### config.mk
export PLATFORM = ihp-sg13g2
export DESIGN_NAME = mmu_bus_ctrl
export DESIGN_NICKNAME = d
export VERILOG_FILES = /design/src/rtl/mmu_bus_ctrl.sv
export SDC_FILE = /design/constraint.sdc
export NUM_CORES = 1
export LEC_CHECK = 0
export BUFFER_PORTS_ARGS = -buffer_cell sg13g2_buf_2
export CAP_MARGIN = 20
export CORE_ASPECT_RATIO = 1.1
export CORE_UTILIZATION = 46
export CTS_CLUSTER_DIAMETER = 120
export DETAILED_ROUTE_END_ITERATION = 7
export PLACE_DENSITY = 0.79
export SLEW_MARGIN = 20
export SYNTH_ARGS = -nofsm -noshare
export SYNTH_HDL_FRONTEND = slang
export SYNTH_SLANG_ARGS = --single-unit
### constraint.sdc
create_clock -name clk -period 1.53 [get_ports clk]
set_clock_uncertainty 0.15 [all_clocks]
set_input_delay 0.2295 -clock clk [delete_from_list [all_inputs] [get_ports clk]]
set_output_delay 0.2295 -clock clk [all_outputs]
set_load 0.02 [all_outputs]
### src/rtl/mmu_bus_ctrl.sv
// mmu_bus_ctrl: clocked CPU data-port bus controller.
// It decodes ROM, RAM and UART register regions, and adds a RAM wait-state
// handshake. UART bytes are buffered in a TX FIFO so CPU writes are not lost
// while the transmitter is busy. Any unmapped access or ROM write sets a
// sticky bus-error flag.
module mmu_bus_ctrl #(
    parameter logic [31:0] ROM_BASE    = 32'h0000_0000,
    parameter logic [31:0] ROM_SIZE    = 32'h0000_2000,
    parameter logic [31:0] RAM_BASE    = 32'h0000_2000,
    parameter logic [31:0] RAM_SIZE    = 32'h0000_2000,
    parameter logic [31:0] IO_BASE     = 32'h0000_4000,
    parameter int unsigned RAM_LATENCY = 1,
    parameter int unsigned FIFO_DEPTH  = 8
) (
    input  logic        clk,
    input  logic        rst,
    input  logic [31:0] addr,
    input  logic [31:0] data_from_cpu,
    input  logic        mem_read_cpu,
    input  logic        mem_write_cpu,
    output logic [31:0] data_to_cpu,
    output logic        ack_cpu,
    output logic        stall_cpu,
    input  logic [31:0] data_from_rom,
    input  logic [31:0] data_from_ram,
    output logic        ram_read,
    output logic        ram_write,
    output logic [31:0] data_to_ram,
    input  logic        uart_busy,
    output logic        uart_write,
    output logic [7:0]  uart_data,
    output logic        bus_error
);
    localparam int unsigned     PW      = (FIFO_DEPTH > 32'd1) ? $clog2(FIFO_DEPTH) : 1;
    localparam int unsigned     CW      = PW + 1;
    localparam logic [31:0]     ROM_END = ROM_BASE + ROM_SIZE;
    localparam logic [31:0]     RAM_END = RAM_BASE + RAM_SIZE;
    localparam logic [2:0]      LAT     = 3'(RAM_LATENCY);
    localparam logic [CW-1:0]   DEPTH_C = CW'(FIFO_DEPTH);

    typedef enum logic [0:0] {ST_IDLE = 1'b0, ST_RAM_WAIT = 1'b1} state_t;

    state_t          state_q, state_d;
    logic [2:0]      cnt_q, cnt_d;
    logic [PW-1:0]   wr_ptr_q, rd_ptr_q;
    logic [CW-1:0]   count_q;
    logic [7:0]      fifo_mem_q [FIFO_DEPTH];
    logic            uart_write_q;
    logic [7:0]      uart_data_q;
    logic            bus_error_q;

    logic            req_wr_s, req_rd_s;
    logic            hit_rom_s, hit_ram_s, hit_data_s, hit_stat_s, hit_err_s;
    logic            full_s, empty_s, push_s, pop_s;
    logic            ack_s, ram_read_s, ram_write_s, set_err_s, clr_err_s;
    logic [31:0]     rdata_s, status_s;

    // A simultaneous read and write request is handled as a write.
    assign req_wr_s   = mem_write_cpu;
    assign req_rd_s   = mem_read_cpu & ~mem_write_cpu;
    assign hit_rom_s  = (addr >= ROM_BASE) && (addr < ROM_END);
    assign hit_ram_s  = (addr >= RAM_BASE) && (addr < RAM_END);
    assign hit_data_s = (addr == IO_BASE);
    assign hit_stat_s = (addr == (IO_BASE + 32'd4));
    assign hit_err_s  = (addr == (IO_BASE + 32'd8));

    assign full_s   = (count_q == DEPTH_C);
    assign empty_s  = (count_q == {CW{1'b0}});
    assign status_s = {21'd0, 8'(count_q), uart_busy, empty_s, full_s};
    // The holdoff on uart_write_q covers the cycle before the UART raises busy.
    assign pop_s    = ~empty_s & ~uart_busy & ~uart_write_q;

    // Next-state and access decode for the IDLE / RAM_WAIT handshake
    always_comb begin
        state_d     = state_q;
        cnt_d       = cnt_q;
        ack_s       = 1'b0;
        rdata_s     = 32'd0;
        ram_read_s  = 1'b0;
        ram_write_s = 1'b0;
        push_s      = 1'b0;
        set_err_s   = 1'b0;
        clr_err_s   = 1'b0;
        case (state_q)
            ST_IDLE: begin
                if (req_wr_s) begin
                    if (hit_rom_s) begin
                        ack_s     = 1'b1;
                        set_err_s = 1'b1;
                    end else if (hit_ram_s) begin
                        ack_s       = 1'b1;
                        ram_write_s = 1'b1;
                    end else if (hit_data_s) begin
                        ack_s  = ~full_s;
                        push_s = ~full_s;
                    end else if (hit_stat_s) begin
                        ack_s = 1'b1;
                    end else if (hit_err_s) begin
                        ack_s     = 1'b1;
                        clr_err_s = 1'b1;
                    end else begin
                        ack_s     = 1'b1;
                        set_err_s = 1'b1;
                    end
                end else if (req_rd_s) begin
                    if (hit_rom_s) begin
                        ack_s   = 1'b1;
                        rdata_s = data_from_rom;
                    end else if (hit_ram_s) begin
                        if (RAM_LATENCY == 32'd0) begin
                            ack_s   = 1'b1;
                            rdata_s = data_from_ram;
                        end else begin
                            ram_read_s = 1'b1;
                            cnt_d      = LAT;
                            state_d    = ST_RAM_WAIT;
                        end
                    end else if (hit_data_s) begin
                        ack_s = 1'b1;
                    end else if (hit_stat_s) begin
                        ack_s   = 1'b1;
                        rdata_s = status_s;
                    end else if (hit_err_s) begin
                        ack_s   = 1'b1;
                        rdata_s = {31'd0, bus_error_q};
                    end else begin
                        ack_s     = 1'b1;
                        set_err_s = 1'b1;
                    end
                end else begin
                    state_d = ST_IDLE;
                end
            end
            ST_RAM_WAIT: begin
                if (req_rd_s && hit_ram_s) begin
                    ram_read_s = 1'b1;
                    if (cnt_q == 3'd1) begin
                        ack_s   = 1'b1;
                        rdata_s = data_from_ram;
                        cnt_d   = 3'd0;
                        state_d = ST_IDLE;
                    end else begin
                        cnt_d = cnt_q - 3'd1;
                    end
                end else begin
                    cnt_d   = 3'd0;
                    state_d = ST_IDLE;
                end
            end
            default: begin
                cnt_d   = 3'd0;
                state_d = ST_IDLE;
            end
        endcase
    end

    // No ack or RAM strobe is allowed during a reset cycle.
    assign ack_cpu     = ack_s & ~rst;
    assign data_to_cpu = ack_cpu ? rdata_s : 32'd0;
    assign stall_cpu   = (mem_read_cpu | mem_write_cpu) & ~ack_cpu;
    assign ram_read    = ram_read_s & ~rst;
    assign ram_write   = ram_write_s & ~rst;
    assign data_to_ram = data_from_cpu;
    assign uart_write  = uart_write_q;
    assign uart_data   = uart_data_q;
    assign bus_error   = bus_error_q;

    // FSM state and wait counter
    always_ff @(posedge clk) begin
        if (rst) begin
            state_q <= ST_IDLE;
            cnt_q   <= 3'd0;
        end else begin
            state_q <= state_d;
            cnt_q   <= cnt_d;
        end
    end

    // FIFO storage; stale entries are harmless because the pointers reset.
    always_ff @(posedge clk) begin
        if (push_s) begin
            fifo_mem_q[wr_ptr_q] <= data_from_cpu[7:0];
        end
    end

    // FIFO pointers, occupancy, UART load pulse and sticky error flag
    always_ff @(posedge clk) begin
        if (rst) begin
            wr_ptr_q     <= {PW{1'b0}};
            rd_ptr_q     <= {PW{1'b0}};
            count_q      <= {CW{1'b0}};
            uart_write_q <= 1'b0;
            uart_data_q  <= 8'd0;
            bus_error_q  <= 1'b0;
        end else begin
            if (push_s) begin
                wr_ptr_q <= wr_ptr_q + PW'(1);
            end
            if (pop_s) begin
                rd_ptr_q    <= rd_ptr_q + PW'(1);
                uart_data_q <= fifo_mem_q[rd_ptr_q];
            end
            count_q      <= count_q + CW'(push_s) - CW'(pop_s);
            uart_write_q <= pop_s;
            // A new error outranks a clear in the same cycle.
            if (set_err_s) begin
                bus_error_q <= 1'b1;
            end else if (clr_err_s) begin
                bus_error_q <= 1'b0;
            end
        end
    end
endmodule

Word-level counts from Yosys, hierarchy flattened
Memories as Yosys holds them, arrays and structs flattened. A register that Yosys moved wholly into a read port is not among the register bits. Index checks and enable logic that the tools add are counted.

Register bits after elaboration: 16. RAM bits: 64. Input bits: 133. Output and inout bits: 78. Word-level logic and storage cells: 110. Memories: 1.

$add $sub $neg: 5. Order comparisons: 3. Equal/unequal tests: 9. Mux-type cells: 64. Bitwise logic cells: 16. Reductions and logical operators: 5.

Memory list: fifo_mem_q (words 8, bits a word 8, rd ports 1, clocked after memory_dff 1, write ports 1, line 47) `logic [7:0] fifo_mem_q [FIFO_DEPTH];`.

Operators with widths (count): $mux 32 (6); $eq 32x15->1 const B (3); $pmux 32 s2 (1); $mux 1 (44); $ge 32x14->1 const B (1); $lt 32x14->1 const B (1); $lt 32x15->1 const B (1); $mux 7 (3); $mux 3 (6); $ne 2x2->1 const B (4); $not 1->1 (8); $and 1x1->1 (7); $add 3x1->3 const B (2); $pmux 1 s2 (3); $pmux 3 s2 (1); $add 4x1->4 (1); $eq 4x4->1 const B (1); $logic_not 4->1 (1); $reduce_and 4->1 (1); $sub 4x1->4 (1); $eq 3x1->1 const B (1); $sub 3x1->3 const B (1); $logic_and 1x1->1 (2); $reduce_bool 2->1 (1); $or 1x1->1 (1).

Longest topological paths before layout
Gate-level depths: netlist of run 1.

Depth in word-level cells: 10. Depth in mapped cells: 9. Gate-level depth less buffers: 6.

Worst setup path after synthesis of run 1
OpenSTA, ideal clock, no wires.

Path kind: input to output. From: input addr[28]. To: output data_to_cpu[0]. Data arrival time: 1.321 ns. Data required time: 1.150 ns. Path slack: -0.171 ns. Stages on the path: 8. Path buffers: 2. Cell sequence: nor4_2 nand3_1 buf_2 or4_1 buf_1 nor3_2 or3_1 and2_1.

Elaborated cells on any way between the ends: 28. Those cells by class: 3 x order compare; 3 x eq/ne; 19 x mux; 1 x bitwise; 2 x reduce/logical.

RTL lines: start, declared (line 17) `input logic [31:0] addr,`; $ge 32x14->1 / $lt 32x15->1 (equally long branches) (line 62) `assign hit_ram_s = (addr >= RAM_BASE) && (addr < RAM_END);`; $logic_and 1x1->1 (line 62); $mux 1 (line 109) `end else if (hit_ram_s) begin`; $mux 1 (line 106) `if (hit_rom_s) begin`; $mux 1 (line 105) `end else if (req_rd_s) begin`; $mux 1 (line 86) `if (req_wr_s) begin`; $pmux 1 s2 (*) (line 84) `case (state_q)`; $and 1x1->1 (*) (line 158) `assign ack_cpu = ack_s & ~rst;`; named net ack_cpu (line 22) `output logic ack_cpu,`; $mux 32 (*) (line 159) `assign data_to_cpu = ack_cpu ? rdata_s : 32'd0;`; end, declared (line 21) `output logic [31:0] data_to_cpu,`.

Mark *: on every way through the listed nets, which the timed path passes. The rest lies on a longest branch.

Final worst setup path of run 1
From: input addr[1]. To: output stall_cpu.

Word-level cells in the longest chain between the ends: 10. Elaborated cells on any way between the ends: 18. Those cells by class: 3 x order compare; 1 x eq/ne; 9 x mux; 3 x bitwise; 2 x reduce/logical.

RTL lines: $ge 32x14->1 / $lt 32x15->1 (equally long branches) (line 62); $logic_and 1x1->1 (line 62); $mux 1 (line 109); $mux 1 (line 106); $mux 1 (line 105); $mux 1 (line 86); $pmux 1 s2 (*) (line 84); $and 1x1->1 (*) (line 158); $not 1->1 (*) (line 160) `assign stall_cpu = (mem_read_cpu | mem_write_cpu) & ~ack_cpu;`; $and 1x1->1 (*) (line 160); end, declared (line 23) `output logic stall_cpu,`.

Every way passes the cells marked *; elsewhere a longest branch is shown, timed or not.

==> metrics.cfg, run 1 <==
[status]
status = finished, violations left
violations = max-fanout violations, negative setup slack

[pwr]
leakage_nw = 505.8
power.density_mw_per_mm2 = 496.9
peakVddDrop_mv = 26.16
power_mw = 6.388

[final_layout]
fin_area_mm2 = 0.01286
area_delta_synth_final_pct = 44.09
num_antenna_cells = 0
final_nets = 891
layout-drive-gt1-share_pct = 35.34

[cts]
numCtsBuffers = 17
cts_max_path_buffers = 2
clock_latency_ns = 0.29
root_buffer = buf_8
cts_tree = done
clk_pin_slew_ns = 0.03
cts_hold_buf = 0
clock-sinks = 88
htreeDepth = 4

[floorplanning]
die_h_um = 181.1
coreArea_mm2 = 0.01903
die_w_um = 167.8
start_util_pct = 46.88
row_count = 38
tapCellCount = 0
io_pins = 211
dieArea_mm2 = 0.03038

[yosys]
synth_cell_types = 33
netlist.top_cell.by_area = dfrbpq_1
ys_seq_area_share_pct = 48.33
synth-seq-cells = 88
yosysTopAreaCellShare_pct = 48.33
synthCells = 482
synth.area.top_cells = dfrbpq_1, mux2_1, mux4_1
ys_warn_count = 1
netlist_area_mm2 = 0.008921
syn_avg_cell_area_um2 = 18.51

[route]
metal2_length_um = 11260
dr_wl_metal4_um = 888
post-route-drc-count = 0
viasPerCell = 5.754
drt_first_pass_iters = 5
finalWirelength_um = 22700
ant_nets = 0
route.vias.total = 4396
wl_per_cell_um = 29.71
wl_metal3_um = 10550
drtIter0Drc = 324

[worst_setup_path]
crit_type = primary input to output port
crit_fanout = 3
r2r_start = state_q$_SDFF_PP0_
r2r_cells = 8
worstReg2RegEnd = fifo_mem_q[0][3]$_DFFE_PP_
cpMaxStageDelayCell = or3_1
slowest_delay_ns = 0.20
r2r_slack_ns = 0.06
cp_common_cell = buf_2
end_kind = output port
start_kind = primary input
crit_arrival_ns = 1.38
required_ns = 1.15
crit_chain = buf_2, nor4_2, nand4_1, buf_2, nor3_2, buf_8, a21oi_1, or3_1, nor2_1, buf_2

[sta]
slew_headroom_pct = 88.73
fmaxAchievable_mhz = 567.6
hold_slack_ns = 0.05623
timing.final.ws_setup_ns = -0.2317
drv_fanout = 1
grt_setup_unrepaired = yes
setup_viol = 37
slew_violations = 0
post-route-min-period_ns = 1.762
hold_viol = 0
finalCritPeriodShare_pct = 115.1
worst_slew_pin_slew_ns = 0.2827

[hold_path]
hp-class = primary input to register
min_path_cells = 4
hp-start = rst
min_to = bus_error$_SDFFE_PP0P_

[grt]
gr-total-overflow = 0
grt_max_degree = 17
grt_pass1_wl_um = 34300
grt_usage_pct = 10.00
antenna_found_initial = 0
grt_pass1_vias = 4493

[job]
max_cap_violations = 0

[placed_design]
io_buffers = 162
place_congestion = 0.5844
post-dp-hpwl_um = 16590
place_area_mm2 = 0.01119

[worst max-delay path, delay by kind of cell]
kind / cells / cell delay [ns]
buffers and inverters: 4 / 0.42
AND/OR/NAND/NOR: 5 / 0.68
AO/OA/AOI/OAI: 1 / 0.06
[layer usage]
metal | share of wire, % | up-vias | global-route usage, %
Metal1 | - | 2208 | -
Metal2 | 50 | 2030 | 24.99
Metal3 | 46 | 158 | 15.52
Metal4 | 3.9 | 0 | 0.5943
Metal5 | 0 | - | 0
[cell type report]
type	instances	area, um^2
Multi-Input combinational cell	287	3903
Sequential cell	88	4313
Fill cell	851	6174
Timing Repair Buffer	243	2977
Tie cell	88	638.7
Clock inverter	8	43.55
Clock buffer	17	749.3
Inverter	33	230.4
[report_power, final]
part	switching, mW	internal [mW]
Sequential	0.0250	3.21
Combinational	0.353	0.514
Clock	0.710	1.58
Total	1.09	5.30
[cell usage in the layout (no fill, tap or decap), types with 11 or more instances in the layout]
| cell type | instances |
|---|---|
| nor2_1 | 30 |
| o21ai_1 | 13 |
| inv_1 | 15 |
| a21oi_1 | 11 |
| buf_1 | 49 |
| a22oi_1 | 32 |
| mux2_1 | 67 |
| buf_16 | 19 |
| nand2b_1 | 13 |
| dfrbpq_1 | 87 |
| buf_8 | 51 |
| nand2_2 | 12 |
| buf_2 | 136 |
| tiehi | 88 |
| inv_2 | 25 |
| mux4_1 | 16 |
| nand3_1 | 15 |
| nand2_1 | 15 |
[worst max path at each step]
| stage | depth (start not counted) | slack [ns] | startpoint | end |
|---|---|---|---|---|
| 2_1_floorplan | 8 | -0.12 | addr[22] | data_to_cpu[0] |
| 3_3_place_gp | 9 | -0.22 | addr[8] | data_to_cpu[2] |
| 5_1_grt | 10 | -0.32 | addr[1] | stall_cpu |
| 6_report | 10 | -0.23 | addr[1] | stall_cpu |
| 3_5_place_dp | 10 | -0.32 | addr[28] | data_to_cpu[28] |
| 4_1_cts | 10 | -0.21 | addr[28] | data_to_cpu[0] |
[Yosys cell counts]
master    instances
xor2_1            2
nand4_1           7
tiehi             1
a22oi_1          32
and3_1            3
a21oi_1          11
or4_1             1
o21ai_1          13
buf_8             1
buf_4             5
nor3_1           10
dfrbpq_1         88
nand3_1          15
inv_1            32
or2_1             2
or3_1             2
nand2_2           1
a21o_1            1
inv_4             1
mux4_1           16
nor2b_1          10
nor4_1            2
and4_1            1
nor2_1           32
nor3_2            2
mux2_1           67
buf_2             8
buf_1            59
nand2_1          26
and2_1            6
nand2b_1         13
xnor2_1           5
nor4_2            7
[registers in the layout (all words and copies together) (netlist names)]
register and cells:
bus_error 1, cnt_q 3, count_q 4, fifo_mem_q 64
rd_ptr_q 3, state_q 1, uart_data 8, uart_write 1
wr_ptr_q 3
[cells by family (layout without fill, tap and decap cells)]
family                 after synthesis  in the layout  synth area share [%]
AND/OR/NAND/NOR                    140            140                 14.75
buffers and inverters              106            301                 8.767
flip-flops                          88             88                 48.33
multiplexers                        83             83                 20.46
AO/OA/AOI/OAI                       57             57                 6.475
XOR/XNOR                             7              7                 1.139
other                                1             88               0.08136
[per-stage QoR]
stage	util (%)	cells	setup WS [ns]	TNS, ns
final	67.55	764	-0.2317	-6.366
after global routing	67.55	764	-0.3168	-13.20
after CTS	66.96	761	-0.2099	-5.944
after detailed placement	58.80	730	-0.3247	-23.49
after global placement	58.80	730	-0.2240	-18.91
after floorplan	-	569	-0.1226	-5.000
[repair_timing]
item                                    4_1_cts  5_1_grt
endpoints found under the setup margin       36      103
gates resized for setup                      66        8
pin swaps                                    22       16
setup buffers                                 6        3
Power figures use the tool's default switching activity.
==> run 2: changes to the inputs <==
--- a/config.mk
+++ b/config.mk
@@ -12,6 +12,7 @@
 export CTS_CLUSTER_DIAMETER = 120
 export DETAILED_ROUTE_END_ITERATION = 7
 export PLACE_DENSITY = 0.79
+export SETUP_SLACK_MARGIN = 0.05
 export SLEW_MARGIN = 20
 export SYNTH_ARGS = -nofsm -noshare
 export SYNTH_HDL_FRONTEND = slang
==> run 2 against run 1 <==
The run still ends with max-fanout violations, negative setup slack unresolved. Total power grew 0.17%. Die area did not move. Register-to-register slack lost 0.07 ns. First-iteration DRC count fell by 5.2%. Critical endpoint is now data_to_cpu[0]. Largest cell class unchanged. Largest power group unchanged. Highest routed layer unchanged.
==> metrics.cfg, run 2 (synthesis gave the netlist of run 1 again) <==
[status]
status = finished, violations left
violations = max-fanout violations, negative setup slack

[job]
max_cap_violations = 0  ; unchanged

[hold_path]
min_path_cells = 4  ; unchanged
min_to = bus_error$_SDFFE_PP0P_
hp-start = rst
hp-class = primary input to register

[grt]
grt_pass1_wl_um = 34870  ; +1.7%
grt_pass1_vias = 4607  ; +2.5%
gr-total-overflow = 0  ; unchanged
grt_max_degree = 17  ; unchanged
antenna_found_initial = 0  ; unchanged
grt_usage_pct = 10.29  ; +0.29 points

[final_layout]
largest_reg_flops = 64  ; unchanged
final_nets = 905  ; +1.6%
fin_area_mm2 = 0.01305  ; +1.5%
layout_commonest_cell = buf_2
layout-drive-gt1-share_pct = 35.60  ; +0.26 points
top_register = fifo_mem_q
mostFrequentLayoutCells = buf_2, tiehi, dfrbpq_1
area_delta_synth_final_pct = 46.23
num_antenna_cells = 0  ; unchanged

[pwr]
leakage_nw = 507.1  ; +0.24%
combPwrFrac_pct = 13.6  ; about the same
peakVddDrop_mv = 10.74  ; -59%
swShare_pct = 17.04  ; about the same
seq_power_share_pct = 50.7  ; about the same
net-switching-power_mw = 1.090  ; +0.20%
internal-power_mw = 5.309  ; +0.17%
power.density_mw_per_mm2 = 490.5  ; -1.3%
pwr-share-clk_pct = 35.7  ; about the same

[sta]
hold_viol = 0  ; unchanged
setup_viol = 50  ; +35%
timing.final.ws_setup_ns = -0.2114  ; +0.02032 ns
tns_ns = -5.697  ; +0.6697 ns
drv_fanout = 1  ; unchanged
post-route-min-period_ns = 1.741  ; -0.02032 ns
worst_slew_pin_slew_ns = 0.2470  ; -0.03564 ns
slew_headroom_pct = 90.15  ; +1.4 points
finalCritPeriodShare_pct = 113.8  ; -1.3 points
grt_setup_unrepaired = yes
fmaxAchievable_mhz = 574.2  ; +1.2%
slew_violations = 0  ; unchanged

[route]
drt_first_pass_iters = 4  ; -1
drtIter0Drc = 307  ; -5.2%
finalWirelength_um = 23620  ; +4.0%
ant_nets = 0  ; unchanged
route.vias.total = 4473  ; +1.8%
wl_per_cell_um = 30.35  ; +2.2%
viasPerCell = 5.749  ; about the same
post-route-drc-count = 0  ; unchanged

[floorplanning]
row_count = 38  ; unchanged
tapCellCount = 0  ; unchanged
start_util_pct = 46.88  ; unchanged
die_h_um = 181.1  ; unchanged
io_pins = 211  ; unchanged
dieArea_mm2 = 0.03038  ; unchanged
coreArea_mm2 = 0.01903  ; unchanged
die_w_um = 167.8  ; unchanged

[worst_setup_path]
crit_arrival_ns = 1.36  ; -0.02 ns
r2r_start = count_q[1]$_SDFF_PP0_
r2r_cells = 9  ; +1
start_kind = primary input
required_ns = 1.15  ; about the same
worstReg2RegEnd = fifo_mem_q[5][7]$_DFFE_PP_
r2r_slack_ns = -0.01  ; -0.07 ns
cpMaxStageDelayCell = or3_1
crit_type = primary input to output port
end_kind = output port
crit_fanout = 4  ; +1
crit_chain = buf_16, nor4_2, nand3_1, buf_1, buf_8, or3_1, and2_1, or3_1, and2_2, buf_8
slowest_delay_ns = 0.19  ; about the same

[cts]
cts_tree = done
cts_max_path_buffers = 2  ; unchanged
clock_latency_ns = 0.30  ; about the same
htreeDepth = 4  ; unchanged
numCtsBuffers = 17  ; unchanged
clk_pin_slew_ns = 0.03  ; about the same
root_buffer = buf_8
cts_hold_buf = 0  ; unchanged
clock-sinks = 88  ; unchanged

[placed_design]
place_congestion = 0.5778  ; -1.1%
post-dp-hpwl_um = 16880  ; +1.8%
place_area_mm2 = 0.01129  ; +0.89%
io_buffers = 162  ; unchanged

==> run 2: timing repair <==
item	in CTS	in global routing
gates resized for setup	62	17
endpoints found under the setup margin	66	111
setup buffers	10	10
pin swaps	14	25
==> run 2: cell type report <==
type	instances	area (um^2)
fillers	804	5984
flip-flops and latches	88	4318
multi-input cells	287	3926
repair buffers	257	3139
clock buffers	17	749.3
tie cells	88	638.7
inverters	33	230.4
clock inverters	8	43.55
==> run 2: layer usage <==
metal / vias to the layer above / part of all wire [%] / routed length (um) / global-route usage (%)
Metal4: 0 / 5.3 / 1252 / 0.9063
Metal1: 2231 / - / - / -
Metal5: - / 0 / 0 / 0
Metal2: 2086 / 48 / 11430 / 25.06
Metal3: 156 / 46 / 10930 / 16.23
==> run 2: metrics by stage <==
stage / instances / setup slack, ns / utilization (%) / hold WS, ns / power, mW
after floorplan: 569 / -0.1226 / - / 0.1418 / 3.876
after global placement: 736 / -0.2420 / 59.32 / 0.1578 / 4.082
after detailed placement: 736 / -0.2634 / 59.32 / 0.1575 / 4.098
after CTS: 770 / -0.1820 / 67.72 / 0.03826 / 6.420
after global routing: 778 / -0.2899 / 68.55 / 0.05101 / 6.583
final: 778 / -0.2114 / 68.55 / 0.04882 / 6.399
==> run 2: worst max-delay path: cells and delay by family <==
kind / cells / cell delay (ns)
buf+inv: 4 / 0.33
simple gates: 6 / 0.81
==> run 2: worst max path at each step <==
| stage | from | endpoint | slack (ns) |
|---|---|---|---|
| after floorplan | addr[22] | data_to_cpu[0] | -0.12 |
| after global placement | addr[22] | data_to_cpu[5] | -0.24 |
| after detailed placement | addr[22] | data_to_cpu[5] | -0.26 |
| after CTS | addr[22] | data_to_cpu[4] | -0.18 |
| after global routing | addr[22] | stall_cpu | -0.29 |
| final | addr[22] | data_to_cpu[0] | -0.21 |
==> run 2: power groups by stage <==
stage               logic, mW  clock network, mW  registers [mW]
finish                  0.870               2.28            3.25
global route            0.927               2.41            3.25
CTS                     0.852               2.33            3.24
detailed placement      0.828                  0            3.27
global placement        0.815                  0            3.27
floorplan               0.600                  0            3.28
==> run 3: changes to the inputs <==
--- a/config.mk
+++ b/config.mk
@@ -8,10 +8,10 @@
 export BUFFER_PORTS_ARGS = -buffer_cell sg13g2_buf_2
 export CAP_MARGIN = 20
 export CORE_ASPECT_RATIO = 1.1
-export CORE_UTILIZATION = 46
+export CORE_UTILIZATION = 45
 export CTS_CLUSTER_DIAMETER = 120
 export DETAILED_ROUTE_END_ITERATION = 7
-export PLACE_DENSITY = 0.79
+export PLACE_DENSITY = 0.77
 export SETUP_SLACK_MARGIN = 0.05
 export SLEW_MARGIN = 20
 export SYNTH_ARGS = -nofsm -noshare
==> run 3 against run 2 <==
The run still ends with max-fanout violations, negative setup slack unresolved. Die area is 1.8% higher. Non-clock buffer count fell by 4. Wire length up 1.7%. Worst setup slack worse by 0.013 ns. Cell area is the same. Global-route usage decreased by 0.24 points. Combinational power increased by 2%. Via count increased by 1.9%. Critical path type unchanged. Critical endpoint is now data_to_cpu[19].
==> metrics.cfg, run 3 (synthesis gave the netlist of run 1 again) <==
[floorplanning]
die_w_um = 169.3  ; +0.88%
die_h_um = 182.7  ; +0.89%
coreArea_mm2 = 0.01924  ; +1.1%
dieArea_mm2 = 0.03092  ; +1.8%
io_pins = 211  ; unchanged
start_util_pct = 46.38  ; -0.50 points
row_count = 38  ; unchanged
tapCellCount = 0  ; unchanged

[final_layout]
num_antenna_cells = 0  ; unchanged
mostFrequentLayoutCells = buf_2, tiehi, dfrbpq_1
top_register = fifo_mem_q
layout_commonest_cell = buf_2
layout-drive-gt1-share_pct = 36.30  ; +0.70 points
fin_area_mm2 = 0.01305  ; unchanged
largest_reg_flops = 64  ; unchanged
area_delta_synth_final_pct = 46.23  ; unchanged
final_nets = 901  ; -0.44%
fin_util_pct = 67.82  ; -0.74 points

[grt]
grt_usage_pct = 10.05  ; -0.24 points
gr-total-overflow = 0  ; unchanged
antenna_found_initial = 0  ; unchanged
grt_max_degree = 17  ; unchanged
grt_pass1_vias = 4532  ; -1.6%
grt_pass1_wl_um = 34500  ; -1.1%

[placed_design]
place_ws_ns = -0.2041  ; +0.05926 ns
io_buffers = 162  ; unchanged
place_area_mm2 = 0.01130  ; +0.13%
place_congestion = 0.5104  ; -12%
post-dp-hpwl_um = 16400  ; -2.8%

[sta]
hold_viol = 0  ; unchanged
worst_slew_pin_slew_ns = 0.2677  ; +0.02069 ns
slew_headroom_pct = 89.32  ; -0.83 points
post-route-min-period_ns = 1.755  ; +0.01341 ns
grt_setup_unrepaired = yes
hold_slack_ns = 0.01835  ; -0.03046 ns
timing.final.ws_setup_ns = -0.2248  ; -0.01341 ns
drv_fanout = 1  ; unchanged
finalCritPeriodShare_pct = 114.7  ; +0.88 points
slew_violations = 0  ; unchanged
setup_viol = 34  ; -32%
tns_ns = -5.849  ; -0.1522 ns
fmaxAchievable_mhz = 569.9  ; -0.76%

[worst_setup_path]
crit_fanout = 7  ; +3
worst-path-buf-inv = 5  ; +1
crit_type = primary input to output port
cp_common_cell = buf_8
required_ns = 1.15  ; about the same
crit_chain = buf_8, nor4_2, nand2_2, or4_1, nor3_2, buf_8, buf_16, a22oi_1, inv_2, buf_8
cpMaxStageDelayCell = or4_1
start_kind = primary input
path_delay_family = simple AND/OR/NAND/NOR gates
end_kind = output port
crit_arrival_ns = 1.38  ; +0.02 ns
slowest_delay_ns = 0.23  ; +0.04 ns

[status]
violations = max-fanout violations, negative setup slack
status = finished, violations left

[route]
drtIter0Drc = 369  ; +20%
viasPerCell = 5.886  ; +2.4%
wl_per_cell_um = 31.02  ; +2.2%
drt_first_pass_iters = 5  ; +1
ant_nets = 0  ; unchanged
finalWirelength_um = 24010  ; +1.7%
route.vias.total = 4556  ; +1.9%
post-route-drc-count = 0  ; unchanged

[cts]
clk_pin_slew_ns = 0.03  ; about the same
numCtsBuffers = 17  ; unchanged
htreeDepth = 4  ; unchanged
cts_hold_buf = 0  ; unchanged
cts_max_path_buffers = 2  ; unchanged
clock-sinks = 88  ; unchanged
root_buffer = buf_8
cts_tree = done
clock_latency_ns = 0.29  ; about the same

[pwr]
power.density_mw_per_mm2 = 491.7  ; +0.24%
peakVddDrop_mv = 6.093  ; -43%
leakage_nw = 518.5  ; +2.3%

[job]
max_cap_violations = 0  ; unchanged

[hold_path]
hp-class = primary input to register

-- run 3: worst paths after layout --
path / slack, ns / cells past startpoint / startpoint / endpoint
worst max-delay path: -0.22 / 10 / addr[16] / data_to_cpu[19]
worst min-delay path: 0.02 / 2 / data_from_cpu[2] / fifo_mem_q[5][2]$_DFFE_PP_
worst max register to register: 0.02 / 9 / count_q[0]$_SDFF_PP0_ / fifo_mem_q[7][3]$_DFFE_PP_
worst min register to register: 0.17 / 2 / wr_ptr_q[1]$_SDFFE_PP0P_ / wr_ptr_q[2]$_SDFFE_PP0P_
-- run 3: worst reg2reg max path: stages, from the launching register on --
cell,delay (ns)
dfrbpq_1,0.18
nor3_2,0.05
and2_1,0.08
buf_2,0.08
nor4_2,0.11
buf_2,0.12
and2_2,0.13
nand4_1,0.18
buf_8,0.15
mux2_1,0.16
-- run 3: metal layers --
metal | up-vias | wire, um | global-route usage [%]
Metal5 | - | 16 | 0
Metal4 | 6 | 1680 | 1.269
Metal3 | 214 | 10890 | 15.31
Metal2 | 2113 | 11420 | 24.73
Metal1 | 2223 | - | -
-- run 3: repair_timing --
item / CTS / global route
pin swaps: 27 / 22
endpoints found under the setup margin: 68 / 113
endpoints found under the hold margin: 0 / 0
gates resized for setup: 65 / 15
setup buffers: 15 / 4
-- run 3: cell type report --
class	count	area (um^2)
multi-input cells	287	3943
clock inverters	8	43.55
fillers	828	6191
tie cells	88	638.7
inverters	33	230.4
repair buffers	253	3126
flip-flops and latches	88	4315
clock buffers	17	749.3
-- run 3: metrics by stage --
step	std cells	power [mW]
finish	774	6.415
global route	774	6.589
CTS	772	6.422
detailed placement	732	4.105
global placement	732	4.091
floorplan	569	3.876
-- run 3: power breakdown --
group | total, mW | internal (mW) | switching (mW)
clock | 2.28 | 1.58 | 0.702
combinational | 0.889 | 0.535 | 0.355
sequential | 3.24 | 3.21 | 0.0358
